<file path="src/rtl/fetch_unit_if.sv">
// rtl/fetch_unit_if.sv - fetch stage bus: instruction memory port plus instruction hand-off to control/datapath
interface fetch_unit_if;
  logic        imem_req;
  logic [31:0] imem_addr;
  logic        imem_rvalid;
  logic [31:0] imem_rdata;
  logic        instr_ready;
  logic        PCSrc;
  logic [31:0] PCTarget;
  logic        instr_valid;
  logic [31:0] instr;
  logic [6:0]  op;
  logic [2:0]  funct3;
  logic        funct7_5;
  logic [31:0] pc;
  logic [31:0] pc_plus4;
  logic [31:0] instret;
  logic        fault;

  modport master (
    output imem_req, imem_addr, instr_valid, instr, op, funct3, funct7_5,
           pc, pc_plus4, instret, fault,
    input  imem_rvalid, imem_rdata, instr_ready, PCSrc, PCTarget
  );

  modport slave (
    input  imem_req, imem_addr, instr_valid, instr, op, funct3, funct7_5,
           pc, pc_plus4, instret, fault,
    output imem_rvalid, imem_rdata, instr_ready, PCSrc, PCTarget
  );
endinterface

</file>
<file path="src/rtl/fetch_unit.sv">
// rtl/fetch_unit.sv - RV32I fetch stage: PC, one-word imem reads, held instruction with decode fields
// One instruction in flight; next PC is chosen when the held instruction is accepted.
module fetch_unit #(
  parameter logic [31:0] RESET_PC = 32'h0000_0000
) (
  input  logic          clk,
  input  logic          rst,
  fetch_unit_if.master  bus
);

  typedef enum logic [2:0] {
    S_BOOT,
    S_FETCH,
    S_WAIT,
    S_VALID,
    S_FAULT
  } state_t;

  localparam logic [31:0] NOP = 32'h0000_0013;

  state_t      state_q, state_d;
  logic [31:0] pc_q, pc_d;
  logic [31:0] instr_q, instr_d;
  logic [31:0] instret_q, instret_d;
  logic        fault_q, fault_d;
  logic        imem_req_q, imem_req_d;
  logic        instr_valid_q, instr_valid_d;
  logic [31:0] pc_plus4;

  assign pc_plus4 = pc_q + 32'd4;

  always_comb begin
    state_d   = state_q;
    pc_d      = pc_q;
    instr_d   = instr_q;
    instret_d = instret_q;
    fault_d   = fault_q;
    case (state_q)
      S_BOOT:  state_d = S_FETCH;
      S_FETCH: state_d = S_WAIT;
      S_WAIT: begin
        if (bus.imem_rvalid) begin
          instr_d = bus.imem_rdata;
          state_d = S_VALID;
        end
      end
      S_VALID: begin
        if (bus.instr_ready) begin
          instret_d = instret_q + 32'd1;
          // A misaligned target retires the instruction but freezes the PC for post-mortem.
          if (bus.PCSrc && (bus.PCTarget[1:0] != 2'b00)) begin
            fault_d = 1'b1;
            state_d = S_FAULT;
          end else begin
            pc_d    = bus.PCSrc ? bus.PCTarget : pc_plus4;
            state_d = S_FETCH;
          end
        end
      end
      S_FAULT: state_d = S_FAULT;
      default: state_d = S_BOOT;
    endcase
    imem_req_d    = (state_d == S_FETCH);
    instr_valid_d = (state_d == S_VALID);
  end

  always_ff @(posedge clk or posedge rst) begin
    if (rst) begin
      state_q       <= S_BOOT;
      pc_q          <= RESET_PC;
      instr_q       <= NOP;
      instret_q     <= 32'd0;
      fault_q       <= 1'b0;
      imem_req_q    <= 1'b0;
      instr_valid_q <= 1'b0;
    end else begin
      state_q       <= state_d;
      pc_q          <= pc_d;
      instr_q       <= instr_d;
      instret_q     <= instret_d;
      fault_q       <= fault_d;
      imem_req_q    <= imem_req_d;
      instr_valid_q <= instr_valid_d;
    end
  end

  assign bus.imem_req    = imem_req_q;
  assign bus.imem_addr   = pc_q;
  assign bus.instr_valid = instr_valid_q;
  assign bus.instr       = instr_q;
  assign bus.op          = instr_q[6:0];
  assign bus.funct3      = instr_q[14:12];
  assign bus.funct7_5    = instr_q[30];
  assign bus.pc          = pc_q;
  assign bus.pc_plus4    = pc_plus4;
  assign bus.instret     = instret_q;
  assign bus.fault       = fault_q;

endmodule

</file>
<file path="src/flat_wrapper.sv">
// flat-port wrapper written by rule: the top's interface ports become plain ports
module fetch_unit_flat 
#(
  parameter logic [31:0] RESET_PC = 32'h0000_0000
)
  (clk, rst, bus_imem_req, bus_imem_addr, bus_instr_valid, bus_instr, bus_op, bus_funct3, bus_funct7_5, bus_pc, bus_pc_plus4, bus_instret, bus_fault, bus_imem_rvalid, bus_imem_rdata, bus_instr_ready, bus_PCSrc, bus_PCTarget);
  fetch_unit_if bus_i ();
  input  logic clk;
  input  logic rst;
  output wire logic [$bits(bus_i.imem_req)-1:0] bus_imem_req;
  output wire logic [$bits(bus_i.imem_addr)-1:0] bus_imem_addr;
  output wire logic [$bits(bus_i.instr_valid)-1:0] bus_instr_valid;
  output wire logic [$bits(bus_i.instr)-1:0] bus_instr;
  output wire logic [$bits(bus_i.op)-1:0] bus_op;
  output wire logic [$bits(bus_i.funct3)-1:0] bus_funct3;
  output wire logic [$bits(bus_i.funct7_5)-1:0] bus_funct7_5;
  output wire logic [$bits(bus_i.pc)-1:0] bus_pc;
  output wire logic [$bits(bus_i.pc_plus4)-1:0] bus_pc_plus4;
  output wire logic [$bits(bus_i.instret)-1:0] bus_instret;
  output wire logic [$bits(bus_i.fault)-1:0] bus_fault;
  input wire logic [$bits(bus_i.imem_rvalid)-1:0] bus_imem_rvalid;
  input wire logic [$bits(bus_i.imem_rdata)-1:0] bus_imem_rdata;
  input wire logic [$bits(bus_i.instr_ready)-1:0] bus_instr_ready;
  input wire logic [$bits(bus_i.PCSrc)-1:0] bus_PCSrc;
  input wire logic [$bits(bus_i.PCTarget)-1:0] bus_PCTarget;
  assign bus_imem_req = bus_i.imem_req;
  assign bus_imem_addr = bus_i.imem_addr;
  assign bus_instr_valid = bus_i.instr_valid;
  assign bus_instr = bus_i.instr;
  assign bus_op = bus_i.op;
  assign bus_funct3 = bus_i.funct3;
  assign bus_funct7_5 = bus_i.funct7_5;
  assign bus_pc = bus_i.pc;
  assign bus_pc_plus4 = bus_i.pc_plus4;
  assign bus_instret = bus_i.instret;
  assign bus_fault = bus_i.fault;
  assign bus_i.imem_rvalid = bus_imem_rvalid;
  assign bus_i.imem_rdata = bus_imem_rdata;
  assign bus_i.instr_ready = bus_instr_ready;
  assign bus_i.PCSrc = bus_PCSrc;
  assign bus_i.PCTarget = bus_PCTarget;
  fetch_unit #(.RESET_PC(RESET_PC)) u_core (.clk(clk), .rst(rst), .bus(bus_i));
endmodule
</file>
<file path="config.mk">
export PLATFORM = asap7
export DESIGN_NAME = fetch_unit_flat
export DESIGN_NICKNAME = d
export VERILOG_FILES = /design/src/rtl/fetch_unit_if.sv /design/src/rtl/fetch_unit.sv /design/src/flat_wrapper.sv
export SDC_FILE = /design/constraint.sdc
export NUM_CORES = 1
export LEC_CHECK = 0
export ABC_AREA = 1
export BUFFER_PORTS_ARGS = -buffer_cell BUFx2_ASAP7_75t_R
export CAP_MARGIN = 40
export CORE_MARGIN = 0.75
export CORE_UTILIZATION = 53
export CORNER = BC
export CTS_CLUSTER_DIAMETER = 10
export CTS_CLUSTER_SIZE = 8
export DETAILED_ROUTE_END_ITERATION = 12
export PLACE_DENSITY = 0.83
export SETUP_SLACK_MARGIN = 50.0
export SYNTH_ARGS = -nofsm -noshare
export SYNTH_HDL_FRONTEND = slang
export SYNTH_SLANG_ARGS = --single-unit
export TNS_END_PERCENT = 50
</file>
<file path="constraint.sdc">
# times in ps, capacitances in fF
create_clock -name clk -period 350 [get_ports clk]
set_clock_uncertainty 15 [all_clocks]
set_input_delay 0 -clock clk [delete_from_list [all_inputs] [get_ports clk]]
set_output_delay 0 -clock clk [all_outputs]
set_load 1 [all_outputs]
</file>
# Word-level counts from Yosys, hierarchy flattened

Index checks and enable logic that the tools add are counted.

Add/sub/neg operators: 2
$mul: 0
Div/mod/pow operators: 0
$lt $le $gt $ge: 0
Equal/unequal tests: 6
Shift-type cells: 0
Multiplexer cells: 5
Bitwise logic cells: 1
Reductions and logical operators: 7

Operators by type and width:

| cell                    | number |
|---|---|
| $add A32 B1 Y32 const B | 1 |
| $add A32 B3 Y32 const B | 1 |
| $mux W32                | 1 |
| $pmux W3 S5             | 1 |
| $eq A3 B2 Y1 const B    | 3 |
| $mux W3                 | 3 |
| $eq A3 B1 Y1 const B    | 2 |
| $reduce_and A3 Y1       | 2 |
| $reduce_and A2 Y1       | 2 |
| $eq A3 B3 Y1 const B    | 1 |
| $logic_not A3 Y1        | 1 |
| $reduce_bool A2 Y1      | 1 |
| $logic_and A1 B1 Y1     | 1 |
| $not A1 Y1              | 1 |

Register bits after elaboration: 102
Bits in latches: 0
Bits in writable memories: 0
Memory bits (read-only): 0
Input port bits: 69
Word-level logic and storage cells: 28
Memories: 0

# Logic depth before layout (Yosys ltp)

Gate-level depths: netlist of the first run.

Word-level depth: 6
Gate-level depth with buffers: 8
Depth with buffers taken out: 8

# Least setup slack after synthesis of the first run

OpenSTA, ideal clock, no wires.

Kind: flip-flop to flip-flop
Start: reg u_core.pc_q[2], in the netlist u_core.bus.imem_addr[2]
End: reg u_core.pc_q[27], in the netlist u_core.bus.imem_addr[27]
Data arrival time: 183.2 ps
Slack: 136.4 ps
Stages on the path, launching flop included: 8
Period minus slack after synthesis: 213.6 ps
Cells stage by stage: DFFASRHQNx1 -> NOR2x1 -> NAND2x2 -> NOR2x1 -> NAND2x1 -> OR2x2 -> NAND2x1 -> OAI21x1

Cells in the longest elaborated chain, start to end: 2

RTL lines:

| element                | line             | source |
|---|---|---|
| start, declared        | fetch_unit.sv:22 | `logic [31:0] pc_q, pc_d;` |
| start signal, assigned | fetch_unit.sv:78 | `pc_q <= pc_d;` |
| $add A32 B3 Y32        | fetch_unit.sv:30 | `assign pc_plus4 = pc_q + 32'd4;` |
| $mux W32               | fetch_unit.sv:55 | `pc_d = bus.PCSrc ? bus.PCTarget : pc_plus4;` |

No other way between the ends.
A chain may end at the register's enable or synchronous reset.

# Final worst setup path of the first run

Start: reg u_core.state_q[1]
End: reg u_core.pc_q[31], in the netlist u_core.bus.imem_addr[31]

Cells in the longest elaborated chain, start to end: 2

RTL lines:

| element                     | line             | source |
|---|---|---|
| start, declared             | fetch_unit.sv:21 | `state_t state_q, state_d;` |
| start signal, assigned      | fetch_unit.sv:77 | `state_q <= state_d;` |
| $eq A3 B2 Y1                | fetch_unit.sv:38 | `case (state_q)` |
| $reduce_and A3 Y1 (no line) | -                |  |

No other way between the ends.

==> results of run 1 <==
[state kept, by name (all words and copies together) (netlist names)]
register	count
u_core.bus.fault	1
u_core.bus.imem_addr	32
u_core.bus.imem_req	1
u_core.bus.instr	32
u_core.bus.instr_valid	1
u_core.bus.instret	32
u_core.state_q	3
[worst max-delay path: stages, from the launching register on]
cell and delay, ps:
DFFASRHQNx1 54, NOR2x2 16, NAND2x1 14, NOR2x1 8, BUFx3 24, NAND2x2 15
BUFx3 40, AOI22x1 23, BUFx2 21, NAND2x1 9, BUFx2 14
[cells by family (layout without fill, tap and decap cells)]
group | Yosys count | in the layout | synth area share, %
AND/OR/NAND/NOR | 263 | 263 | 25.97
AO/OA/AOI/OAI | 118 | 118 | 14.25
other | 1 | 102 | 0.04578
XOR/XNOR | 44 | 44 | 7.386
buffers and inverters | 213 | 713 | 11.87
flip-flops | 102 | 102 | 40.47
[through the flow]
step	total power (W)	hold slack, ps	instances	utilization [%]
floorplan	0.001724	-15.46	842	-
global placement	0.002071	-1.877	1126	65.70
detailed placement	0.002086	-1.603	1126	65.70
CTS	0.002584	-45.12	1371	76.24
global route	0.002750	0.3401	1440	79.08
finish	0.002668	1.592	1440	79.08
[where the power goes]
part           switching [W]  internal, W  total (W)
clock network       0.000151     0.000108   0.000259
logic               0.000788     0.000829    0.00162
registers           0.000157     0.000634   0.000791
[path summary, 6_finish.rpt]
kind | start | to | slack (ps) | cells after the start
hold reg to reg | u_core.bus.imem_addr[0] | u_core.bus.imem_addr[0] | 28 | 1
hold / removal | bus_PCSrc | u_core.bus.imem_addr[2] | 2 | 7
setup reg to reg | u_core.state_q[1] | u_core.bus.imem_addr[31] | 56 | 10
setup / recovery | u_core.state_q[1] | u_core.bus.imem_addr[31] | 56 | 10
max in group asynchronous | rst | u_core.bus.instret[15] | 232 | 7
min in group asynchronous | rst | u_core.bus.instr[16] | 6 | 6
[synth_stat cells, drive strengths merged]
cell type / count / area [um^2]
INV: 149 / 6.517
OR2: 5 / 0.4374
AO31: 2 / 0.4666
OA21: 6 / 0.6124
XOR2: 44 / 7.057
OR4: 2 / 0.2041
OAI21: 38 / 4.432
AND3: 40 / 3.499
BUF: 64 / 4.826
AND4: 3 / 0.3062
AO32: 1 / 0.1166
TIEHI: 1 / 0.04374
NAND3: 15 / 2.406
DFFASRHQN: 102 / 38.67
AOI21: 5 / 0.5832
AND2: 14 / 1.225
AOI22: 28 / 4.082
NOR3: 4 / 0.6415
AO21: 38 / 3.324
NAND2: 83 / 7.377
NOR2: 97 / 8.719
[routing by layer]
| metal | up-vias | wire [um] | global-route usage (%) |
|---|---|---|---|
| M5 | 0 | 160 | 5.496 |
| M1 | 3321 | - | - |
| M4 | 189 | 297 | 3.911 |
| M3 | 737 | 1463 | 30.30 |
| M6 | 0 | 0 | 0 |
| M2 | 4827 | 837 | 27.98 |
| M7 | - | 0 | 0 |
[what timing repair did]
item | CTS | global route
hold buffers | 229 | 69
hold endpoints to repair | 124 | 90
resized for setup | 0 | 0
[layout make-up]
| cell class | instances | area (um^2) |
|---|---|---|
| flip-flops and latches | 102 | 38.67 |
| tie cells | 102 | 4.461 |
| well taps | 98 | 2.858 |
| clock inverters | 3 | 0.5103 |
| inverters | 149 | 6.532 |
| multi-input cells | 425 | 45.49 |
| fillers | 765 | 37.06 |
| clock buffers | 13 | 1.473 |
| repair buffers | 548 | 40.12 |
==> run summary, run 1 <==
status: finished clean
crit path launch type: flip-flop
global-route wire length before repair: 3.992 mm
Post-Synthesis Cells: 741
Yosys cell types: 25
post-synthesis register bit count: 102
Seq/Total Area, Yosys: 40.47%
clock-pin slew on the worst setup and hold paths: 23 ps
Max VDD drop: 5.550 mV
Place WS: 77.12 ps
routability cong.: 0.5934
area delta synth->final: 46.65%
Starting Density: 53.93%
post-DP HPWL: 1.724 mm
H-tree depth: 3
count of buffers from port buffering: 242
nets@finish: 1406
Worst Hold Class: primary input to flip-flop
Tcrit/Tclk final: 84.05%
routed wire length per instance: 1.916 um
worst-path fanout max: 30
mapped cell area: 95.54 um^2
Placed Instance Area: 116.4 um^2
Clock Path Buffers: 2
Hold Vio Cnt, Final: 0
Root Driver: BUFx4
Sink Count: 102
max_cap viols: 0
Post-CTS Setup Bufs: 0
FMAX: 3400 MHz
Leak Pwr: 72.03 nW
Max Slew Vio Count: 0
commonest cells after routing, fill and taps aside: 542 x BUFx2, 148 x INVx1, 102 x DFFASRHQNx1, 102 x TIEHIx1, 93 x NOR2x1
vias in the first global route: 8264
Post-Route WL: 2.759 mm
Rel. slew slack: 57.00%
DIE HEIGHT: 14.93 um
1st-pass router iterations: 4
global route total overflow: 0
Crit. End Element: flip-flop
CTS tree: built
diode count: 0
arrival time at the worst endpoint: 316 ps
DRC: 0
post-route standard cell area excluding fillers: 140.1 um^2
pwr/cell area: 19040 mW/mm^2
num ports: 243
syn avg cell area: 0.1289 um^2
Yosys warning count: 1
WP data required: 372 ps
RSZ-0062 raised after global routing: no
# rows: 49
Die Area: 222.8 um^2
worst slew pin tran: 137.6 ps
Total GRT Usage: 13.91%
commonest non-fill, non-tap cell in the layout: BUFx2
drt via density: 6.301
clock latency on the worst-skew pair: 51 ps
largest net degree at the start of global routing: 52
setup_tns: 0 ps
Min Clock Period, post-route: 294.2 ps
Core ar.: 177.2 um^2
antenna-violating nets left: 0
CTS buffer count: 9
detailed-route via count: 9074
Die Wd: 14.93 um
Final WS setup: 55.84 ps
final setup vio count: 0
share of cells above drive strength 1: 47.84%
Setup CP Type: flip-flop to flip-flop
initial drt markers: 199
Note: power is estimated with default switching activity, not from simulation.
==> run 2: changes to the inputs <==
- CORE_UTILIZATION: 53 -> 48
- PLACE_DENSITY: 0.83 -> 0.79
- clock period: 350 -> 250 ps (I/O delays scaled with it)
==> run 2 against run 1 <==
  * The flow now finishes with violations (negative setup slack)
  * Sequential power up 37%
  * Sequential share of layout area down 2.6 points
  * Final cell count up 8.3%
  * Via count up 9.5%
  * Power up 45%
  * Utilization down 1.0 points
  * Combinational power up 51%
  * Register-to-register slack worse by 28 ps
  * Clock power up 31%
  * Highest routed layer unchanged
==> run summary, run 2 (synthesis gave the netlist of run 1 again) <==
status: finished, violations left
violated checks: negative setup slack
Max Slew Vio Count: 0
final setup vio count: 10
clock latency on the worst-skew pair: 52 ps
Die Area: 243.6 um^2
Tcrit/Tclk final: 102.9%
Min Clock Period, post-route: 257.2 ps
DRC: 0
global-route wire length before repair: 4.346 mm
nets@finish: 1519
routed wire length per instance: 2.101 um
global route total overflow: 0
H-tree depth: 3
Sw Ratio: 42.10%
initial drt markers: 211
Crit. End Element: output port
largest net degree at the start of global routing: 40
M4 Wirelength: 397 um
worst slew pin tran: 80.94 ps
pwr/cell area: 25020 mW/mm^2
final hold slack: 1.531 ps
area delta synth->final: 61.67%
Rel. slew slack: 74.71%
RSZ-0062 raised after global routing: yes
setup_tns: -37.53 ps
detailed-route via count: 9936
count of buffers from port buffering: 242
Filler Cell Count: 707
# rows: 52
Worst Hold Class: primary input to flip-flop
Final WS setup: -7.151 ps
worst reg2reg path depth: 8
FMAX: 3889 MHz
Root Driver: BUFx4
antenna-violating nets left: 0
cell-internal power: 0.002238 W
post-DP HPWL: 1.764 mm
Core ar.: 197.9 um^2
Post-Layout Cell Count: 1559
FF+latch area: 38.67 um^2
area of the multi-input gates: 47.76 um^2
DRT M2 WL: 930 um
clock share of power: 8.8%
CTS tree: built
vias in the first global route: 8789
max_cap viols: 0
Total GRT Usage: 13.99%
worst-path fanout max: 4
worst hold path depth: 7
Setup CP Type: flip-flop to output port
num ports: 243
Starting Density: 48.28%
diode count: 0
Clock Path Buffers: 2
routability cong.: 0.5848
commonest cells after routing, fill and taps aside: 527 x BUFx2, 136 x INVx1, 110 x BUFx3
drt via density: 6.373
DIE HEIGHT: 15.61 um
Max VDD drop: 7.455 mV
Leak Pwr: 87.53 nW
placed instance count: 1140
Net Sw Power: 0.001627 W
clock-pin slew on the worst setup and hold paths: 24 ps
Post-Route WL: 3.276 mm
commonest non-fill, non-tap cell in the layout: BUFx2
sequential share of power: 27.9%
arrival time at the worst endpoint: 242 ps
Hold Vio Cnt, Final: 0
1st-pass router iterations: 4
WP data required: 235 ps
top sig layer: M5
Sink Count: 102
M3 WL: 1.763 mm
Die Wd: 15.61 um
crit path launch type: flip-flop
combinational share of power: 63.3%
Place WS: 27.13 ps
share of cells above drive strength 1: 54.85%
CTS buffer count: 9
## run 2: what timing repair did
item,in CTS,in global routing
hold buffers,246,62
hold endpoints to repair,182,30
setup buffers,57,34
pin swaps,51,88
gates cloned,3,1
resized for setup,44,66
setup endpoints to repair,85,113
## run 2: power by group through the flow
stage	clock network [W]	registers (W)	logic [W]
after floorplan	0	0.00109	0.00133
after global placement	0	0.00111	0.00182
after detailed placement	0	0.00111	0.00183
after CTS	0.000340	0.00107	0.00217
after global routing	0.000358	0.00109	0.00253
final	0.000340	0.00108	0.00245
## run 2: path summary, 6_finish.rpt
path	slack, ps	endpoint	startpoint
hold reg to reg	26	u_core.bus.imem_addr[0]	u_core.bus.imem_addr[0]
setup / recovery	-7	bus_pc_plus4[22]	u_core.bus.imem_addr[13]
min in group asynchronous	11	u_core.bus.instr[15]	rst
max in group asynchronous	149	u_core.bus.instr[1]	rst
setup reg to reg	28	u_core.bus.instret[31]	u_core.state_q[0]
hold / removal	2	u_core.bus.instr[2]	bus_imem_rdata[2]
## run 2: layout make-up
type	count	area share (%)
multi-input combinational	425	30.92
tie	102	2.888
timing repair buffer	661	33.67
inverter	149	4.380
clock buffer	11	0.6891
sequential	102	25.03
clock inverter	5	0.4531
tap	104	1.963
## run 2: worst max-delay path, cell delays in order (launching register included)
cell	delay, ps
DFFASRHQNx1	59
NOR2x1	19
NAND2x1	18
NOR2x1	17
NAND2x2	18
INVx1	11
NAND2x1	12
NAND2x1	11
INVx1	9
BUFx2	14
## run 2: per-layer routing
metal,GRT usage [%],up-vias
M1,-,3545
M2,28.24,5187
M3,31.54,1005
M4,3.944,199
M5,4.106,0
M6,0,0
M7,0,-
## run 2: metrics by stage
stage / util [%] / total power (W) / instance area [um^2]
4_1_cts: 72.99 / 0.003579 / 144.4
5_1_grt: 78.06 / 0.003972 / 154.5
3_3_place_gp: 59.48 / 0.002927 / 117.7
3_5_place_dp: 59.48 / 0.002942 / 117.7
6_report: 78.06 / 0.003865 / 154.5
2_1_floorplan: - / 0.002420 / 100.4
==> run 3: changes to the inputs <==
- CELL_PAD_IN_SITES_DETAIL_PLACEMENT: not set -> 0
- CELL_PAD_IN_SITES_GLOBAL_PLACEMENT: not set -> 1
- CORE_UTILIZATION: 48 -> 25
- PLACE_DENSITY: 0.79 -> not set
- PLACE_DENSITY_LB_ADDON: not set -> 0.1
==> run 3 against run 2 <==
  * The flow still finishes with violations (negative setup slack)
  * Clock power grew 13%
  * Sequential power is essentially flat
  * First-iteration DRC count shrank 62%
  * Critical path depth fell by 2
  * Utilization is 36 points lower
  * Count of clock-buffer cells in the layout did not move
  * Fmax up 2.7%
  * Final area is 2.4% higher
  * Wire length is 8.2% lower
  * Setup slack improved by 6.8 ps
  * Critical endpoint is now bus_pc_plus4[18]
  * Highest routed layer unchanged
==> run summary, run 3 (synthesis gave the netlist of run 1 again) <==
global-route wire length before repair: 4.402 mm
Die Wd: 21.05 um
1st-pass router iterations: 4
Final WS setup: -0.3129 ps
crit path launch type: flip-flop
Rel. slew slack: 74.08%
FMAX: 3995 MHz
Tcrit/Tclk final: 100.1%
global route total overflow: 0
Die Area: 443.1 um^2
Total GRT Usage: 8.052%
Setup CP Type: flip-flop to output port
Crit. End Element: output port
sequential share of power: 28.0%
Core Util, Final: 41.74%
violated checks: negative setup slack
DIE HEIGHT: 21.05 um
drt via density: 5.568
DRC: 0
count of buffers from port buffering: 242
CTS buffer count: 9
clock-pin slew on the worst setup and hold paths: 24 ps
Min Clock Period, post-route: 250.3 ps
worst-path fanout max: 5
combinational share of power: 61.9%
Sw Ratio: 41.02%
RSZ-0062 raised after global routing: yes
max_cap viols: 0
Core ar.: 379.0 um^2
Clock Path Buffers: 2
Max Slew Vio Count: 0
clock latency on the worst-skew pair: 54 ps
Leak Pwr: 87.32 nW
Pwr Total: 0.003820 W
Hold Vio Cnt, Final: 0
diode count: 0
post-DP HPWL: 2.152 mm
status: finished, violations left
routability cong.: 0.5534
cell-internal power: 0.002253 W
clock share of power: 10.1%
nets@finish: 1560
detailed-route via count: 9132
worst slew pin tran: 82.95 ps
Worst Hold Class: primary input to flip-flop
final setup vio count: 1
CTS tree: built
Starting Density: 25.21%
pwr/cell area: 24140 mW/mm^2
final hold slack: 4.825 ps
routed wire length per instance: 1.835 um
num ports: 243
share of cells above drive strength 1: 56.22%
initial drt markers: 81
largest net degree at the start of global routing: 42
# rows: 72
Max VDD drop: 5.162 mV
WP data required: 235 ps
antenna-violating nets left: 0
arrival time at the worst endpoint: 235 ps
vias in the first global route: 8481
Post-Route WL: 3.009 mm
Sink Count: 102
commonest non-fill, non-tap cell in the layout: BUFx2
Net Sw Power: 0.001567 W
H-tree depth: 3
area delta synth->final: 65.57%
Root Driver: BUFx4
commonest cells after routing, fill and taps aside: 580 x BUFx2, 139 x INVx1, 102 x BUFx3, 102 x DFFASRHQNx1, 102 x TIEHIx1
==> run 3: cell types whose count changed in the layout (fill, tap and decap cells not counted), moves of 2 or more <==
cell	delta
BUFx2	+53
BUFx3	-8
NOR2x1	-5
NOR2x2	+5
BUFx6f	-4
INVx1	+3
BUFx12f	-2
INVx2	-2
INVx3	+2
INVx5	-2
==> run 3: layout make-up <==
type / instances / area, um^2
clock inverter: 5 / 0.6853
multi-input combinational: 425 / 47.97
inverter: 149 / 6.678
tap: 144 / 4.199
tie: 102 / 4.461
timing repair buffer: 702 / 54.21
clock buffer: 11 / 1.327
fill: 2091 / 220.8
sequential: 102 / 38.67
==> run 3: worst max-delay path, cell delays in order (launching register included) <==
cell and delay, ps:
DFFASRHQNx1 52, NOR2x2 15, NAND2x2 20, NOR2x2 22, NAND2x1 21, XOR2x2 29
INVx1 6, BUFx2 13
==> run 3: path summary, 6_finish.rpt <==
check / from / to / slack [ps] / depth (start not counted)
min in group asynchronous: rst / u_core.bus.instr[8] / 12 / 8
worst min-delay path: bus_PCTarget[3] / u_core.bus.imem_addr[3] / 5 / 7
max in group asynchronous: rst / u_core.bus.instr[25] / 135 / 9
worst max register to register: u_core.bus.imem_addr[13] / u_core.bus.imem_addr[31] / 32 / 10
worst max-delay path: u_core.bus.imem_addr[3] / bus_pc_plus4[18] / -0.3 / 7
worst min register to register: u_core.bus.imem_addr[1] / u_core.bus.imem_addr[1] / 28 / 1
==> run 3: power groups by stage <==
stage                     Sequential [W]  Clock [W]  Combinational [W]
after floorplan                  0.00109          0            0.00133
after global placement           0.00111          0            0.00188
after detailed placement         0.00111          0            0.00187
after CTS                        0.00107   0.000402            0.00227
after global routing             0.00109   0.000419            0.00248
final                            0.00107   0.000385            0.00236
==> run 3: through the flow <==
stage	setup WS, ps	cells	setup TNS [ps]	cell area [um^2]
2_1_floorplan	42.73	842	0	100.4
4_1_cts	-8.143	1517	-72.27	148.0
3_5_place_dp	25.87	1181	0	119.1
5_1_grt	-13.06	1640	-183.7	158.2
6_report	-0.3129	1640	-0.3129	158.2
3_3_place_gp	26.77	1181	0	119.1
==> run 3: per-layer routing <==
layer,GRT usage (%),wire (um)
M7,0,0
M6,0,0
M5,2.418,108
M4,2.096,200
M3,17.31,1560
M2,17.22,1139
==> run 3: what timing repair did <==
action / in CTS / in global routing
setup buffers: 63 / 17
pin swaps: 94 / 95
gates cloned: 2 / 0
hold buffers: 255 / 106
hold endpoints to repair: 184 / 40
setup endpoints to repair: 81 / 83
resized for setup: 70 / 20
